**config.mk**
```make
export PLATFORM = ihp-sg13g2
export DESIGN_NAME = spike_rate_decoder
export DESIGN_NICKNAME = d
export VERILOG_FILES = /design/src/rtl/qif_pkg.sv /design/src/rtl/spike_edge_detect.sv /design/src/rtl/spike_rate_decoder.sv
export SDC_FILE = /design/constraint.sdc
export NUM_CORES = 1
export LEC_CHECK = 0
export ABC_AREA = 0
export BUFFER_PORTS_ARGS = -buffer_cell sg13g2_buf_2
export CORE_ASPECT_RATIO = 1.4
export CORE_UTILIZATION = 35
export DETAILED_ROUTE_END_ITERATION = 10
export REMOVE_ABC_BUFFERS = 1
export SLEW_MARGIN = 20
export SYNTH_ARGS = -nofsm -noshare
export SYNTH_HDL_FRONTEND = slang
export SYNTH_SLANG_ARGS = --single-unit
```
**constraint.sdc**
```tcl
create_clock -name clk -period 3.2 [get_ports clk]
set_input_delay 0.64 -clock clk [delete_from_list [all_inputs] [get_ports clk]]
set_output_delay 0.64 -clock clk [all_outputs]
set_load 0.03 [all_outputs]
```
**src/rtl/qif_pkg.sv**
```systemverilog
`default_nettype none
// +--------------------------------------------------------------------+
// | qif_pkg : shared defaults and saturating add for the QIF spike link |
// | Rev 1.0                                                             |
// +--------------------------------------------------------------------+
package qif_pkg;

  localparam int WINDOW_DEF = 256;
  localparam int CNT_W_DEF  = 8;
  localparam int ISI_W_DEF  = 16;

  // Widths up to 31 bits; callers cast the result back to their own width.
  function automatic logic [31:0] sat_add(input logic [31:0] val,
                                          input logic [31:0] inc,
                                          input logic [31:0] max_val);
    logic [32:0] sum;
    sum = {1'b0, val} + {1'b0, inc};
    return (sum > {1'b0, max_val}) ? max_val : sum[31:0];
  endfunction

endpackage
`default_nettype wire

```
**src/rtl/spike_edge_detect.sv**
```systemverilog
`default_nettype none
// +--------------------------------------------------------------------+
// | spike_edge_detect : rising-edge detector on the spike level line    |
// | Rev 1.0                                                             |
// +--------------------------------------------------------------------+
module spike_edge_detect (
  input  logic clk,
  input  logic rst,
  input  logic d,
  output logic q_rise
);

  logic r_d_q;

  // Tracks the line unconditionally so a level already high when counting resumes is not an edge.
  always_ff @(posedge clk or posedge rst) begin
    if (rst) r_d_q <= 1'b0;
    else     r_d_q <= d;
  end

  assign q_rise = d & ~r_d_q;

endmodule
`default_nettype wire

```
**src/rtl/spike_rate_decoder.sv**
```systemverilog
`default_nettype none
// +--------------------------------------------------------------------+
// | spike_rate_decoder : windowed spike rate and inter-spike interval   |
// | Rev 1.0                                                             |
// +--------------------------------------------------------------------+
module spike_rate_decoder
  import qif_pkg::*;
#(
  parameter int WINDOW = WINDOW_DEF,
  parameter int CNT_W  = CNT_W_DEF,
  parameter int ISI_W  = ISI_W_DEF
) (
  input  logic             clk,
  input  logic             rst,
  input  logic             en,
  input  logic             spike_in,
  output logic [CNT_W-1:0] rate_out,
  output logic             rate_valid,
  input  logic             rate_ready,
  output logic [ISI_W-1:0] isi_out,
  output logic             isi_valid,
  output logic             overrun
);

  localparam int                 c_win_w    = (WINDOW > 1) ? $clog2(WINDOW) : 1;
  localparam logic [c_win_w-1:0] c_win_last = c_win_w'(WINDOW - 1);
  localparam logic [31:0]        c_cnt_max  = (32'd1 << CNT_W) - 32'd1;
  localparam logic [31:0]        c_isi_max  = (32'd1 << ISI_W) - 32'd1;

  logic               w_rise;
  logic               w_hit;
  logic               w_close;
  logic [CNT_W-1:0]   w_count_next;
  logic [ISI_W-1:0]   w_interval_next;

  logic [c_win_w-1:0] r_win_cnt;
  logic [CNT_W-1:0]   r_count;
  logic [CNT_W-1:0]   r_rate;
  logic               r_rate_valid;
  logic               r_overrun;
  logic [ISI_W-1:0]   r_interval;
  logic               r_armed;
  logic [ISI_W-1:0]   r_isi;
  logic               r_isi_valid;

  spike_edge_detect u_edge (
    .clk    (clk),
    .rst    (rst),
    .d      (spike_in),
    .q_rise (w_rise)
  );

  assign w_hit           = w_rise & en;
  assign w_close         = en & (r_win_cnt == c_win_last);
  assign w_count_next    = CNT_W'(sat_add(32'(r_count), 32'(w_hit), c_cnt_max));
  assign w_interval_next = ISI_W'(sat_add(32'(r_interval), 32'd1, c_isi_max));

  always_ff @(posedge clk or posedge rst) begin
    if (rst) begin
      r_win_cnt <= '0;
      r_count   <= '0;
    end else if (en) begin
      r_win_cnt <= w_close ? '0 : r_win_cnt + c_win_w'(1);
      r_count   <= w_close ? '0 : w_count_next;
    end
  end

  // A close in the same cycle as a consume simply reloads; only an unread result counts as overrun.
  always_ff @(posedge clk or posedge rst) begin
    if (rst) begin
      r_rate       <= '0;
      r_rate_valid <= 1'b0;
      r_overrun    <= 1'b0;
    end else if (w_close) begin
      r_rate       <= w_count_next;
      r_rate_valid <= 1'b1;
      if (r_rate_valid && !rate_ready) r_overrun <= 1'b1;
    end else if (r_rate_valid && rate_ready) begin
      r_rate_valid <= 1'b0;
    end
  end

  always_ff @(posedge clk or posedge rst) begin
    if (rst) begin
      r_interval  <= '0;
      r_armed     <= 1'b0;
      r_isi       <= '0;
      r_isi_valid <= 1'b0;
    end else begin
      r_isi_valid <= 1'b0;
      if (w_hit) begin
        r_interval <= ISI_W'(1);
        r_armed    <= 1'b1;
        if (r_armed) begin
          r_isi       <= r_interval;
          r_isi_valid <= 1'b1;
        end
      end else if (en) begin
        r_interval <= w_interval_next;
      end
    end
  end

  assign rate_out   = r_rate;
  assign rate_valid = r_rate_valid;
  assign overrun    = r_overrun;
  assign isi_out    = r_isi;
  assign isi_valid  = r_isi_valid;

endmodule
`default_nettype wire
```
==> results of run 1 <==
==> power by group through the flow <==
stage	clock network, mW	logic (mW)	registers, mW
after floorplan	0	0.162	1.32
after global placement	0	0.250	1.32
after detailed placement	0	0.254	1.32
after CTS	1.04	0.256	1.31
after global routing	1.08	0.283	1.33
final	1.02	0.253	1.31
==> per-layer routing <==
layer,GRT usage,share of wire,vias up
Metal4,0,0.016,0
Metal1,-,-,1120
Metal3,0.0743,0.40,29
Metal5,0,0,-
Metal2,0.148,0.59,943
==> final cells by class <==
type	instances	share of cell area
clock inverter	3	0.00262
timing repair buffer	50	0.0672
inverter	15	0.0131
clock buffer	17	0.120
multi-input combinational	181	0.318
sequential	61	0.479
==> cells by family after synthesis <==
family,share of synthesized area
mux,0.0848
compound gates,0.0852
flops,0.582
xor+xnor,0.0255
buf+inv,0.0311
simple gates,0.191
==> how the worst max path moves through the flow <==
stage / start / end / slack (ns)
finish: en / rate_out[6]$_DFFE_PP0P_ / 1.47
global route: en / isi_out[5]$_DFFE_PP0P_ / 1.31
CTS: en / isi_out[0]$_DFFE_PP0P_ / 1.46
detailed placement: en / isi_out[2]$_DFFE_PP0P_ / 1.16
global placement: en / isi_out[4]$_DFFE_PP0P_ / 1.22
floorplan: rst / isi_out[0]$_DFFE_PP0P_ / 1.28
==> worst register-to-register path, stage by stage (launching register included) <==
cell      delay [ns]
dfrbpq_1        0.25
nand3_1         0.27
nor4_1          0.40
a21oi_1         0.14
a221oi_1        0.12
==> through the flow <==
| stage | std cells | setup slack, ns | instance area [um^2] | utilization | hold WS, ns |
|---|---|---|---|---|---|
| CTS | 327 | 1.46 | 6240 | 0.438 | 0.287 |
| global placement | 307 | 1.22 | 5470 | 0.385 | 0.272 |
| floorplan | 257 | 1.28 | 5050 | - | 0.259 |
| detailed placement | 307 | 1.16 | 5470 | 0.385 | 0.276 |
| global route | 327 | 1.31 | 6240 | 0.438 | 0.301 |
| finish | 327 | 1.47 | 6240 | 0.438 | 0.284 |
==> cell usage after synthesis, drive strengths merged (4+ instances only) <==
cell    number  area [um^2]
a21o         6         76.2
a21oi       13          118
a221oi       4         58.1
and2         4         36.3
and4         4         58.1
buf          8         78.0
dfrbpq      61         2990
inv         15         81.6
mux2        24          435
nand2       23          167
nand3       15          136
nand3b       5         63.5
nand4       11          120
nor2        17          127
nor2b        4         36.3
nor3         6         61.7
nor4         4         43.5
o21ai       18          163
or2          4         36.3
xnor2        8          116
==> state kept, by name (all words and copies together) (netlist names) <==
name	count
r_interval	16
overrun	1
rate_valid	1
rate_out	8
isi_valid	1
r_armed	1
isi_out	16
r_win_cnt	8
r_count	8
u_edge.r_d_q	1
==> summary.md, run 1 <==
| Metric | Value |
|---|---|
| Initial DRC Count | between 70 and 80 |
| Tot GR Track Use | 0.0530 |
| CTS Hold Bufs | 0 |
| Comb pwr share | 0.098 |
| Hold EP | overrun$_DFFE_PP0P_ |
| Tap cell count | 0 |
| Clock Sinks | 61 |
| Worst hold stages | 1 |
| WP data required | ~3.4 ns |
| Register area | between 2000 and 3000 um^2 |
| Grt ovf | 0 |
| Number of remaining DRC errors | 0 |
| WL Metal4 | between 100 and 150 um |
| Postcts setup bufs | 0 |
| Die area | ~24,000 um^2 |
| H-tree depth | 4 |
| DRT antenna net count | 0 |
| Post-layout min period | 1.73 ns |
| Multi-input combinational cell area | around 2000 um^2 |
| Yosys cell types | 30 |
| FF-to-FF End | r_interval[14]$_DFFE_PP0P_ |
| Routed wire per std cell | between 20 and 30 um |
| Starting density of the core | 0.361 |
| CTS tree | done |
| Synthesis-stage register bit count | 61 |
| Unrepaired setup endpoints after global routing | false |
| Seq/Total Area, Yosys | 0.582 |
| Clock network power share | 0.395 |
| Slowest CP cell | nand3b_1 |
| Most frequent cells in the layout | dfrbpq_1, buf_2, mux2_1 |
| Port bufs | 31 |
| Worst slew pin tran | just under 0.4 ns |
| Min-delay worst type | register to register |
| Clock-pin slew on the worst setup and hold paths | around 0.030 ns |
| Final hold vios | 0 |
| Area grow syn2layout | 21.6% |
| Leakage | 539 nW |
| Worst r2r path cells | 4 |
| Final nets | 331 |
| Initial antenna violation count | 0 |
| Core ar. | 14,200 um^2 |
| FP Rows | 37 |
| Worst-path cell chain | buf_2, buf_1, nand3b_1, buf_1, nor4_1, mux2_1, o21ai_1 |
| Resized cells post-CTS | 0 |
| Internal power | 2.08 mW |
| 1st-pass router iterations | 4 |
| CTS root buf | buf_8 |
| Syn Area/Cell | between 15 and 20 um^2 |
| MaxCap Viol Count | 0 |
| Worst Setup Path Type | input pin to register |
| Net Sw Frac | 0.195 |
| Die W | 137 um |
| Post-DP HPWL | roughly 6.4 mm |
| CTS Buf Count | 17 |
| Reg2Reg Setup Slack | between 1.5 and 2 ns |
| Metal2 wire length | about 5.0 mm |
| Relative slew slack | 0.846 |
| Die H | 178 um |
| Outcome | finished, violations left |
| Max Root-Sink Buffers | 2 |
| R2r startpoint | r_interval[0]$_DFFE_PP0P_ |
| Crit path top cell by count | buf_1 |
| Setup Skew | roughly 0.0067 ns |
| Reg power frac | 0.507 |
| Failing checks | fanout limit |
| Routability cong. | about 0.48 |
| Hold path startpoint | overrun$_DFFE_PP0P_ |
| Pin count of the biggest net entering global routing | 17 |
| Vias/cell | approximately 6.4 |
| Max-fanout violation count | 1 |
| Fillcell total | around 860 |
| Tcrit/Tclk final | 0.542 |
| Crit. End Element | register |
| Main flop type after synthesis | dfrbpq_1 |
| Fin Setup TNS | 0 ns |
| Tot Pwr | 2.59 mW |
| Share of post-route cells with drive strength above 1 | 0.153 |
| Power Density | around 420 nW/um^2 |
| Clk Latency, worst-skew pair | slightly below 0.3 ns |
| Max VDD drop | around 3.4 mV |
| Max Slew Vio Count | 0 |
| Worst Path Max Fanout | 8 |
| Yosys warns | 1 |
| Worst Path Arrival | ~1.9 ns |
| Vias in the first global route | 2,163 |
| Final wirelength | about 8.6 mm |
| Worst setup SP type | input pin |
| Logic depth of the worst setup path including buffers | 7 |
| Worst Path Buf+Inv | 3 |
| N_diodes | 0 |
| Global-route wire length before repair | 14.1 mm |
| Synthesized area | 5130 um^2 |
| Switching power | 507 uW |
| Num ports | 32 |
| Crit-path leading delay family | simple AND/OR/NAND/NOR gates |
| Max Clock Freq | roughly 580 MHz |
| Metal3 wire len | around 3.4 mm |
| Commonest non-fill, non-tap cell in the layout | dfrbpq_1 |
| # setup viols final | 0 |
| Critical path's largest stage delay | slightly above 0.3 ns |
| Via count | 2,092 |
| Mapped Cells | 265 |
Power figures use the tool's default switching activity.
==> run 2: changes to the inputs <==
--- a/config.mk
+++ b/config.mk
@@ -5,7 +5,7 @@
 export SDC_FILE = /design/constraint.sdc
 export NUM_CORES = 1
 export LEC_CHECK = 0
-export ABC_AREA = 0
+export ABC_AREA = 1
 export BUFFER_PORTS_ARGS = -buffer_cell sg13g2_buf_2
 export CORE_ASPECT_RATIO = 1.4
 export CORE_UTILIZATION = 35
==> constraint.sdc (replaced) <==
create_clock -name clk -period 1.58 [get_ports clk]
set_input_delay 0.316 -clock clk [delete_from_list [all_inputs] [get_ports clk]]
set_output_delay 0.316 -clock clk [all_outputs]
set_load 0.03 [all_outputs]
==> run 2 against run 1 <==
Compared with the run above:
- the flow still finishes with violations (fanout limit)
- power increased by 65%
- first-iteration DRC count increased by 45%
- critical path depth increased by 4
- worst setup slack got worse by 1.4 ns
- wire length is 6.3% lower
- synthesized area shrank 4.2%
- clock power grew 17%
- core utilization up 0.24 points
- non-clock buffer count up 29
- synthesized cell count grew 6.8%
- largest cell class unchanged
==> summary.md, run 2 <==
| Metric | Value |
|---|---|
| Outcome | finished, violations left |
| Failing checks | fanout limit |
| CTS tree | done |
| Synthesized area | 4920 um^2 (-4.2%) |
| Final wirelength | 8.03 mm (-6.3%) |
| Die H | 175 um (-1.7%) |
| Mapped Cells | 283 (+6.8%) |
| Synthesis-stage register bit count | 61 (unchanged) |
| WP data required | 1.79 ns (-1.57 ns) |
| Min-delay worst type | input pin to register |
| MaxCap Viol Count | 0 (unchanged) |
| Port bufs | 31 (unchanged) |
| Leakage | 506 nW (-6.1%) |
| Synth top area share | 0.608 (+0.0256) |
| Core ar. | 13,600 um^2 (-4.5%) |
| Num ports | 32 (unchanged) |
| Crit. End Element | register |
| Area after DPL | 5460 um^2 (-0.30%) |
| Tot GR Track Use | 0.0505 (-0.00249) |
| Vias/cell | 5.51 (-14%) |
| Starting density of the core | 0.362 (+0.00125) |
| Yosys cell types | 27 (-10%) |
| Setup Skew | 0.00429 ns (-0.00237 ns) |
| Unrepaired setup endpoints after global routing | true |
| Die W | 135 um (-1.6%) |
| Tap cell count | 0 (unchanged) |
| Worst Path Max Fanout | 7 (-1) |
| Worst Path Buf+Inv | 1 (-2) |
| Worst setup SP type | register |
| Die area | 23,700 um^2 (-3.3%) |
| Crit-path leading delay family | simple AND/OR/NAND/NOR gates |
| Most frequent cells in the layout | dfrbpq_1, nand2_1, buf_1 |
| Routed wire per std cell | 21.4 um (-18%) |
| WL Metal4 | 137 um (+3.0%) |
| Initial DRC Count | 107 (+45%) |
| # setup viols final | 0 (unchanged) |
| Slowest CP cell | dfrbpq_2 |
| Final hold vios | 0 (unchanged) |
| Design Area, Final | 5990 um^2 (-4.0%) |
| Tcrit/Tclk final | 0.954 |
| DRT antenna net count | 0 (unchanged) |
| Synth area leaders | dfrbpq_1, nand2_1, nor2_1 |
| Worst Path Arrival | 1.72 ns (-0.18 ns) |
| Routability cong. | 0.468 (-2.6%) |
| Max Clock Freq | about 660 MHz |
| Synth top cells by count | nand2_1, dfrbpq_1, nor2_1, a21oi_1, inv_1 |
| Worst slew pin tran | 0.254 ns (-0.132 ns) |
| Commonest non-fill, non-tap cell in the layout | dfrbpq_1 |
| Area grow syn2layout | 21.8% |
| Number of remaining DRC errors | 0 (unchanged) |
| Initial antenna violation count | 0 (unchanged) |
| Global-route wire length before repair | 13.0 mm (-7.5%) |
| Main flop type after synthesis | dfrbpq_1 |
| Vias in the first global route | 2,120 (-2.0%) |
| Worst-path cell chain | nand2_2, nor3_2, nand4_1, nor3_2, nand4_1, nor3_2, nand3_1, buf_4, nand2_1, nand2_2, nand2_1 |
| H-tree depth | 4 (unchanged) |
| Metal2 wire length | 4.68 mm (-7.0%) |
| Share of post-route cells with drive strength above 1 | 0.221 (+0.0684) |
| Max VDD drop | 4.82 mV (+42%) |
| Max Slew Vio Count | 0 (unchanged) |
| CTS root buf | buf_4 |
| CTS Buf Count | 17 (unchanged) |
| Clk Latency, worst-skew pair | 0.33 ns (+0.04 ns) |
| Area leader, netlist | dfrbpq_1 |
| Worst Setup Path Type | register to register |
| Pin count of the biggest net entering global routing | 17 (unchanged) |
| Clock Sinks | 61 (unchanged) |
| Yosys warns | 1 (unchanged) |
| Via count | 2,065 (-1.3%) |
| Syn Area/Cell | 17.4 um^2 (-10%) |
| Max Root-Sink Buffers | 2 (unchanged) |
| Grt ovf | 0 (unchanged) |
| Crit path top cell by count | nor3_2 |
| Seq/Total Area, Yosys | 0.608 (+0.0256) |
| Metal3 wire len | 3.21 mm (-5.6%) |
| 1st-pass router iterations | 4 (unchanged) |
| Relative slew slack | 0.899 (+0.0525) |
| Post-layout min period | about 1.5 ns |
| FP Rows | 36 (-2.7%) |
| N_diodes | 0 (unchanged) |
| Final nets | 379 (+15%) |
| Critical path's largest stage delay | 0.19 ns (-0.12 ns) |
| Power Density | 715 nW/um^2 (+72%) |
| Clock-pin slew on the worst setup and hold paths | 0.03 ns (about the same) |
| Count leader, synth | nand2_1 |
| Post-layout util | 0.441 (+0.00242) |
| Post-DP HPWL | 6.05 mm (-5.6%) |
| Max-fanout violation count | 1 (unchanged) |
-- run 2: final timing paths --
| kind | depth (start not counted) | start | slack (ns) | endpoint |
|---|---|---|---|---|
| min in group asynchronous | 2 | rst | 0.28 | r_win_cnt[2]$_DFFE_PP0P_ |
| max reg2reg | 11 | r_interval[0]$_DFFE_PP0P_ | 0.07 | r_interval[10]$_DFFE_PP0P_ |
| min reg2reg | 1 | r_win_cnt[3]$_DFFE_PP0P_ | 0.28 | r_win_cnt[3]$_DFFE_PP0P_ |
| max in group asynchronous | 4 | rst | 0.92 | rate_valid$_DFFE_PP0P_ |
| min | 1 | spike_in | 0.08 | u_edge.r_d_q$_DFF_PP0_ |
| max | 11 | r_interval[0]$_DFFE_PP0P_ | 0.07 | r_interval[10]$_DFFE_PP0P_ |
-- run 2: cell type report --
type	count	area (um^2)
clock buffer	17	392
clock inverter	3	16.3
inverter	26	149
timing repair buffer	79	673
fill	842	7600
multi-input combinational	189	1760
sequential	61	3000
-- run 2: cell families after synthesis --
| family | count (synthesis) | synth area share |
|---|---|---|
| flip-flops | 61 | 0.608 |
| buffers and inverters | 33 | 0.0447 |
| AO/OA/AOI/OAI | 36 | 0.0679 |
| XOR/XNOR | 15 | 0.0443 |
| AND/OR/NAND/NOR | 133 | 0.217 |
| multiplexers | 5 | 0.0188 |
-- run 2: timing repair --
action                     4_1_cts  5_1_grt
hold endpoints to repair         0        0
gates resized for setup          0       24
setup buffers                    0        7
hold buffers                     0        0
setup endpoints to repair        0       25
-- run 2: report_power, final --
group          internal, mW  switching [mW]
clock                 0.766           0.424
combinational         0.240           0.290
sequential             2.45           0.109
-- run 2: routing by layer --
metal   up-vias  track usage  share of wire
Metal1     1135            -              -
Metal3       24       0.0762           0.40
Metal2      906        0.131           0.58
Metal5        -            0              0
Metal4        0     0.000383          0.017
-- run 2: metrics by stage --
| stage | setup WS, ns | hold slack [ns] | total power, mW | TNS [ns] | instances |
|---|---|---|---|---|---|
| after floorplan | -0.243 | 0.255 | 2.91 | -4.21 | 276 |
| after global placement | 0.0607 | 0.264 | 3.06 | 0 | 349 |
| after detailed placement | -0.0340 | 0.271 | 3.08 | -0.0682 | 349 |
| after CTS | 0.0406 | 0.0668 | 4.28 | 0 | 369 |
| after global routing | -0.0971 | 0.0484 | 4.46 | -1.09 | 375 |
| final | 0.0735 | 0.0807 | 4.28 | 0 | 375 |
==> run 3: changes to the inputs <==
--- a/config.mk
+++ b/config.mk
@@ -10,6 +10,7 @@
 export CORE_ASPECT_RATIO = 1.4
 export CORE_UTILIZATION = 35
 export DETAILED_ROUTE_END_ITERATION = 10
+export MAX_ROUTING_LAYER = Metal4
 export REMOVE_ABC_BUFFERS = 1
 export SLEW_MARGIN = 20
 export SYNTH_ARGS = -nofsm -noshare
==> run 3 against run 2 <==
Compared with the run above:
- final cell count fell by 0.53%
- the run still ends with fanout limit unresolved
- die area unchanged
- global-route usage grew 1.9 points
- combinational power shrank 0.9%
- critical path depth is the same
==> summary.md, run 3 (synthesis results as in run 2) <==
| Metric | Value |
|---|---|
| Max Root-Sink Buffers | 2 (unchanged) |
| 1st-pass router iterations | 4 (unchanged) |
| Crit-path leading delay family | simple AND/OR/NAND/NOR gates |
| CTS Hold Bufs | 0 (unchanged) |
| Area grow syn2layout | 21.5% |
| Critical path's largest stage delay | 0.20 ns (about the same) |
| Post-layout min period | 1.50 ns (-0.00394 ns) |
| Tcrit/Tclk final | 0.951 (-0.00249) |
| Most frequent cells in the layout | dfrbpq_1, nand2_1, buf_1 |
| Min-delay worst type | input pin to register |
| Vias in the first global route | 2,130 (+0.47%) |
| Worst Path Buf+Inv | 1 (unchanged) |
| Crit path top cell by count | nor3_2 |
| Metal2 wire length | 4.63 mm (-1.1%) |
| Tap cell count | 0 (unchanged) |
| Fin Setup TNS | 0 ns (unchanged) |
| Final wirelength | 8.03 mm (unchanged) |
| Via count | 2,072 (+0.34%) |
| FF-to-FF End | r_interval[10]$_DFFE_PP0P_ |
| Starting density of the core | 0.362 (unchanged) |
| Worst setup SP type | register |
| Grt ovf | 0 (unchanged) |
| DRT antenna net count | 0 (unchanged) |
| Crit. End Element | register |
| Max Clock Freq | 666 MHz (+0.26%) |
| WL Metal4 | 175 um (+28%) |
| Clock Sinks | 61 (unchanged) |
| Commonest non-fill, non-tap cell in the layout | dfrbpq_1 |
| Die H | 175 um (unchanged) |
| Worst r2r path cells | 11 (unchanged) |
| Failing checks | fanout limit |
| Worst-path cell chain | nand2_2, nor3_2, nand4_1, nor3_2, nand4_1, nor3_2, nand3_1, buf_4, nand2_1, nand2_2, nand2_1 |
| Hold path startpoint | spike_in |
| # setup viols final | 0 (unchanged) |
| Num ports | 32 (unchanged) |
| Worst hold stages | 1 (unchanged) |
| Relative slew slack | 0.898 (about the same) |
| Reg2Reg Setup Slack | 0.08 ns (about the same) |
| Routed wire per std cell | 21.5 um (+0.54%) |
| Clk Latency, worst-skew pair | 0.32 ns (about the same) |
| Port bufs | 31 (unchanged) |
| R2r startpoint | r_interval[0]$_DFFE_PP0P_ |
| Tot GR Track Use | 0.0695 (+0.0191) |
| Max Slew Vio Count | 0 (unchanged) |
| Worst slew pin tran | 0.255 ns (+0.00136 ns) |
| WP data required | 1.79 ns (about the same) |
| Pin count of the biggest net entering global routing | 17 (unchanged) |
| CTS root buf | buf_4 |
| Post-DP HPWL | 6.05 mm (unchanged) |
| Worst Path Arrival | 1.71 ns (about the same) |
| Max-fanout violation count | 1 (unchanged) |
| Share of post-route cells with drive strength above 1 | 0.223 (+0.00119) |
| Die W | 135 um (unchanged) |
| Hold slack | 0.0841 ns (+0.00341 ns) |
| Design Area, Final | 5970 um^2 (-0.24%) |
| FP Rows | 36 (unchanged) |
| H-tree depth | 4 (unchanged) |
| Vias/cell | 5.55 (+0.88%) |
| Unrepaired setup endpoints after global routing | true |
| Global-route wire length before repair | 13.1 mm (+0.39%) |
| CTS tree | done |
| Setup Skew | 0.00371 ns (-0.000577 ns) |
| Routability cong. | 0.577 (+23%) |
| Worst Setup Path Type | register to register |
| Slowest CP cell | nand4_1 |
| MaxCap Viol Count | 0 (unchanged) |
| Number of remaining DRC errors | 0 (unchanged) |
| Area after DPL | 5460 um^2 (unchanged) |
| Hold EP | u_edge.r_d_q$_DFF_PP0_ |
| Core ar. | 13,600 um^2 (unchanged) |
| N_diodes | 0 (unchanged) |
| Outcome | finished, violations left |
| Max VDD drop | 4.82 mV (about the same) |
| CTS Buf Count | 17 (unchanged) |
| Initial antenna violation count | 0 (unchanged) |
| Leakage | 506 nW (+0.11%) |
| Power Density | 715 nW/um^2 (about the same) |
| Metal3 wire len | 3.22 mm (+0.50%) |
| Final hold vios | 0 (unchanged) |
| Initial DRC Count | 79 (-26%) |
| Worst Path Max Fanout | 7 (unchanged) |
| Die area | 23,700 um^2 (unchanged) |
| Clock-pin slew on the worst setup and hold paths | 0.03 ns (about the same) |
| Final nets | 377 (-0.53%) |
run 3: report_power, final:
group	total [mW]	internal, mW	switching, mW
clock	1.18	0.766	0.418
combinational	0.525	0.235	0.290
sequential	2.56	2.45	0.110
total	4.27	3.45	0.818
run 3: final cells by class:
cell class	count	area (um^2)
Clock buffer	17	392
Timing Repair Buffer	77	659
Clock inverter	3	16.3
Inverter	26	149
Fill cell	843	7610
Multi-Input combinational cell	189	1760
Sequential cell	61	3000
run 3: worst max path at each step:
stage | startpoint | end | slack [ns] | cells past startpoint
final | r_interval[0]$_DFFE_PP0P_ | r_interval[10]$_DFFE_PP0P_ | 0.08 | 11
after global routing | r_interval[0]$_DFFE_PP0P_ | r_interval[10]$_DFFE_PP0P_ | -0.11 | 11
after CTS | r_interval[2]$_DFFE_PP0P_ | r_interval[8]$_DFFE_PP0P_ | 0.04 | 11
after detailed placement | spike_in | rate_out[3]$_DFFE_PP0P_ | -0.03 | 14
after global placement | en | rate_out[3]$_DFFE_PP0P_ | 0.06 | 10
after floorplan | r_interval[1]$_DFFE_PP0P_ | r_interval[10]$_DFFE_PP0P_ | -0.24 | 10
run 3: per-layer routing:
metal   share of wire  global-route usage  vias to the layer above
Metal5              0                   -                        -
Metal4          0.022             0.00383                        0
Metal3           0.40              0.0762                       24
Metal2           0.58               0.127                      918
Metal1              -                   -                     1130
run 3: what timing repair did:
action | in CTS | in global routing
setup buffers | 0 | 5
endpoints found under the setup margin | 0 | 25
resized for setup | 0 | 24
run 3: stage by stage:
step / setup WS [ns] / util / total power, mW / std cells
3_5_place_dp: -0.0340 / 0.402 / 3.08 / 349
4_1_cts: 0.0406 / 0.432 / 4.28 / 369
6_report: 0.0774 / 0.440 / 4.27 / 373
5_1_grt: -0.108 / 0.440 / 4.45 / 373
2_1_floorplan: -0.243 / - / 2.91 / 276
3_3_place_gp: 0.0607 / 0.402 / 3.06 / 349
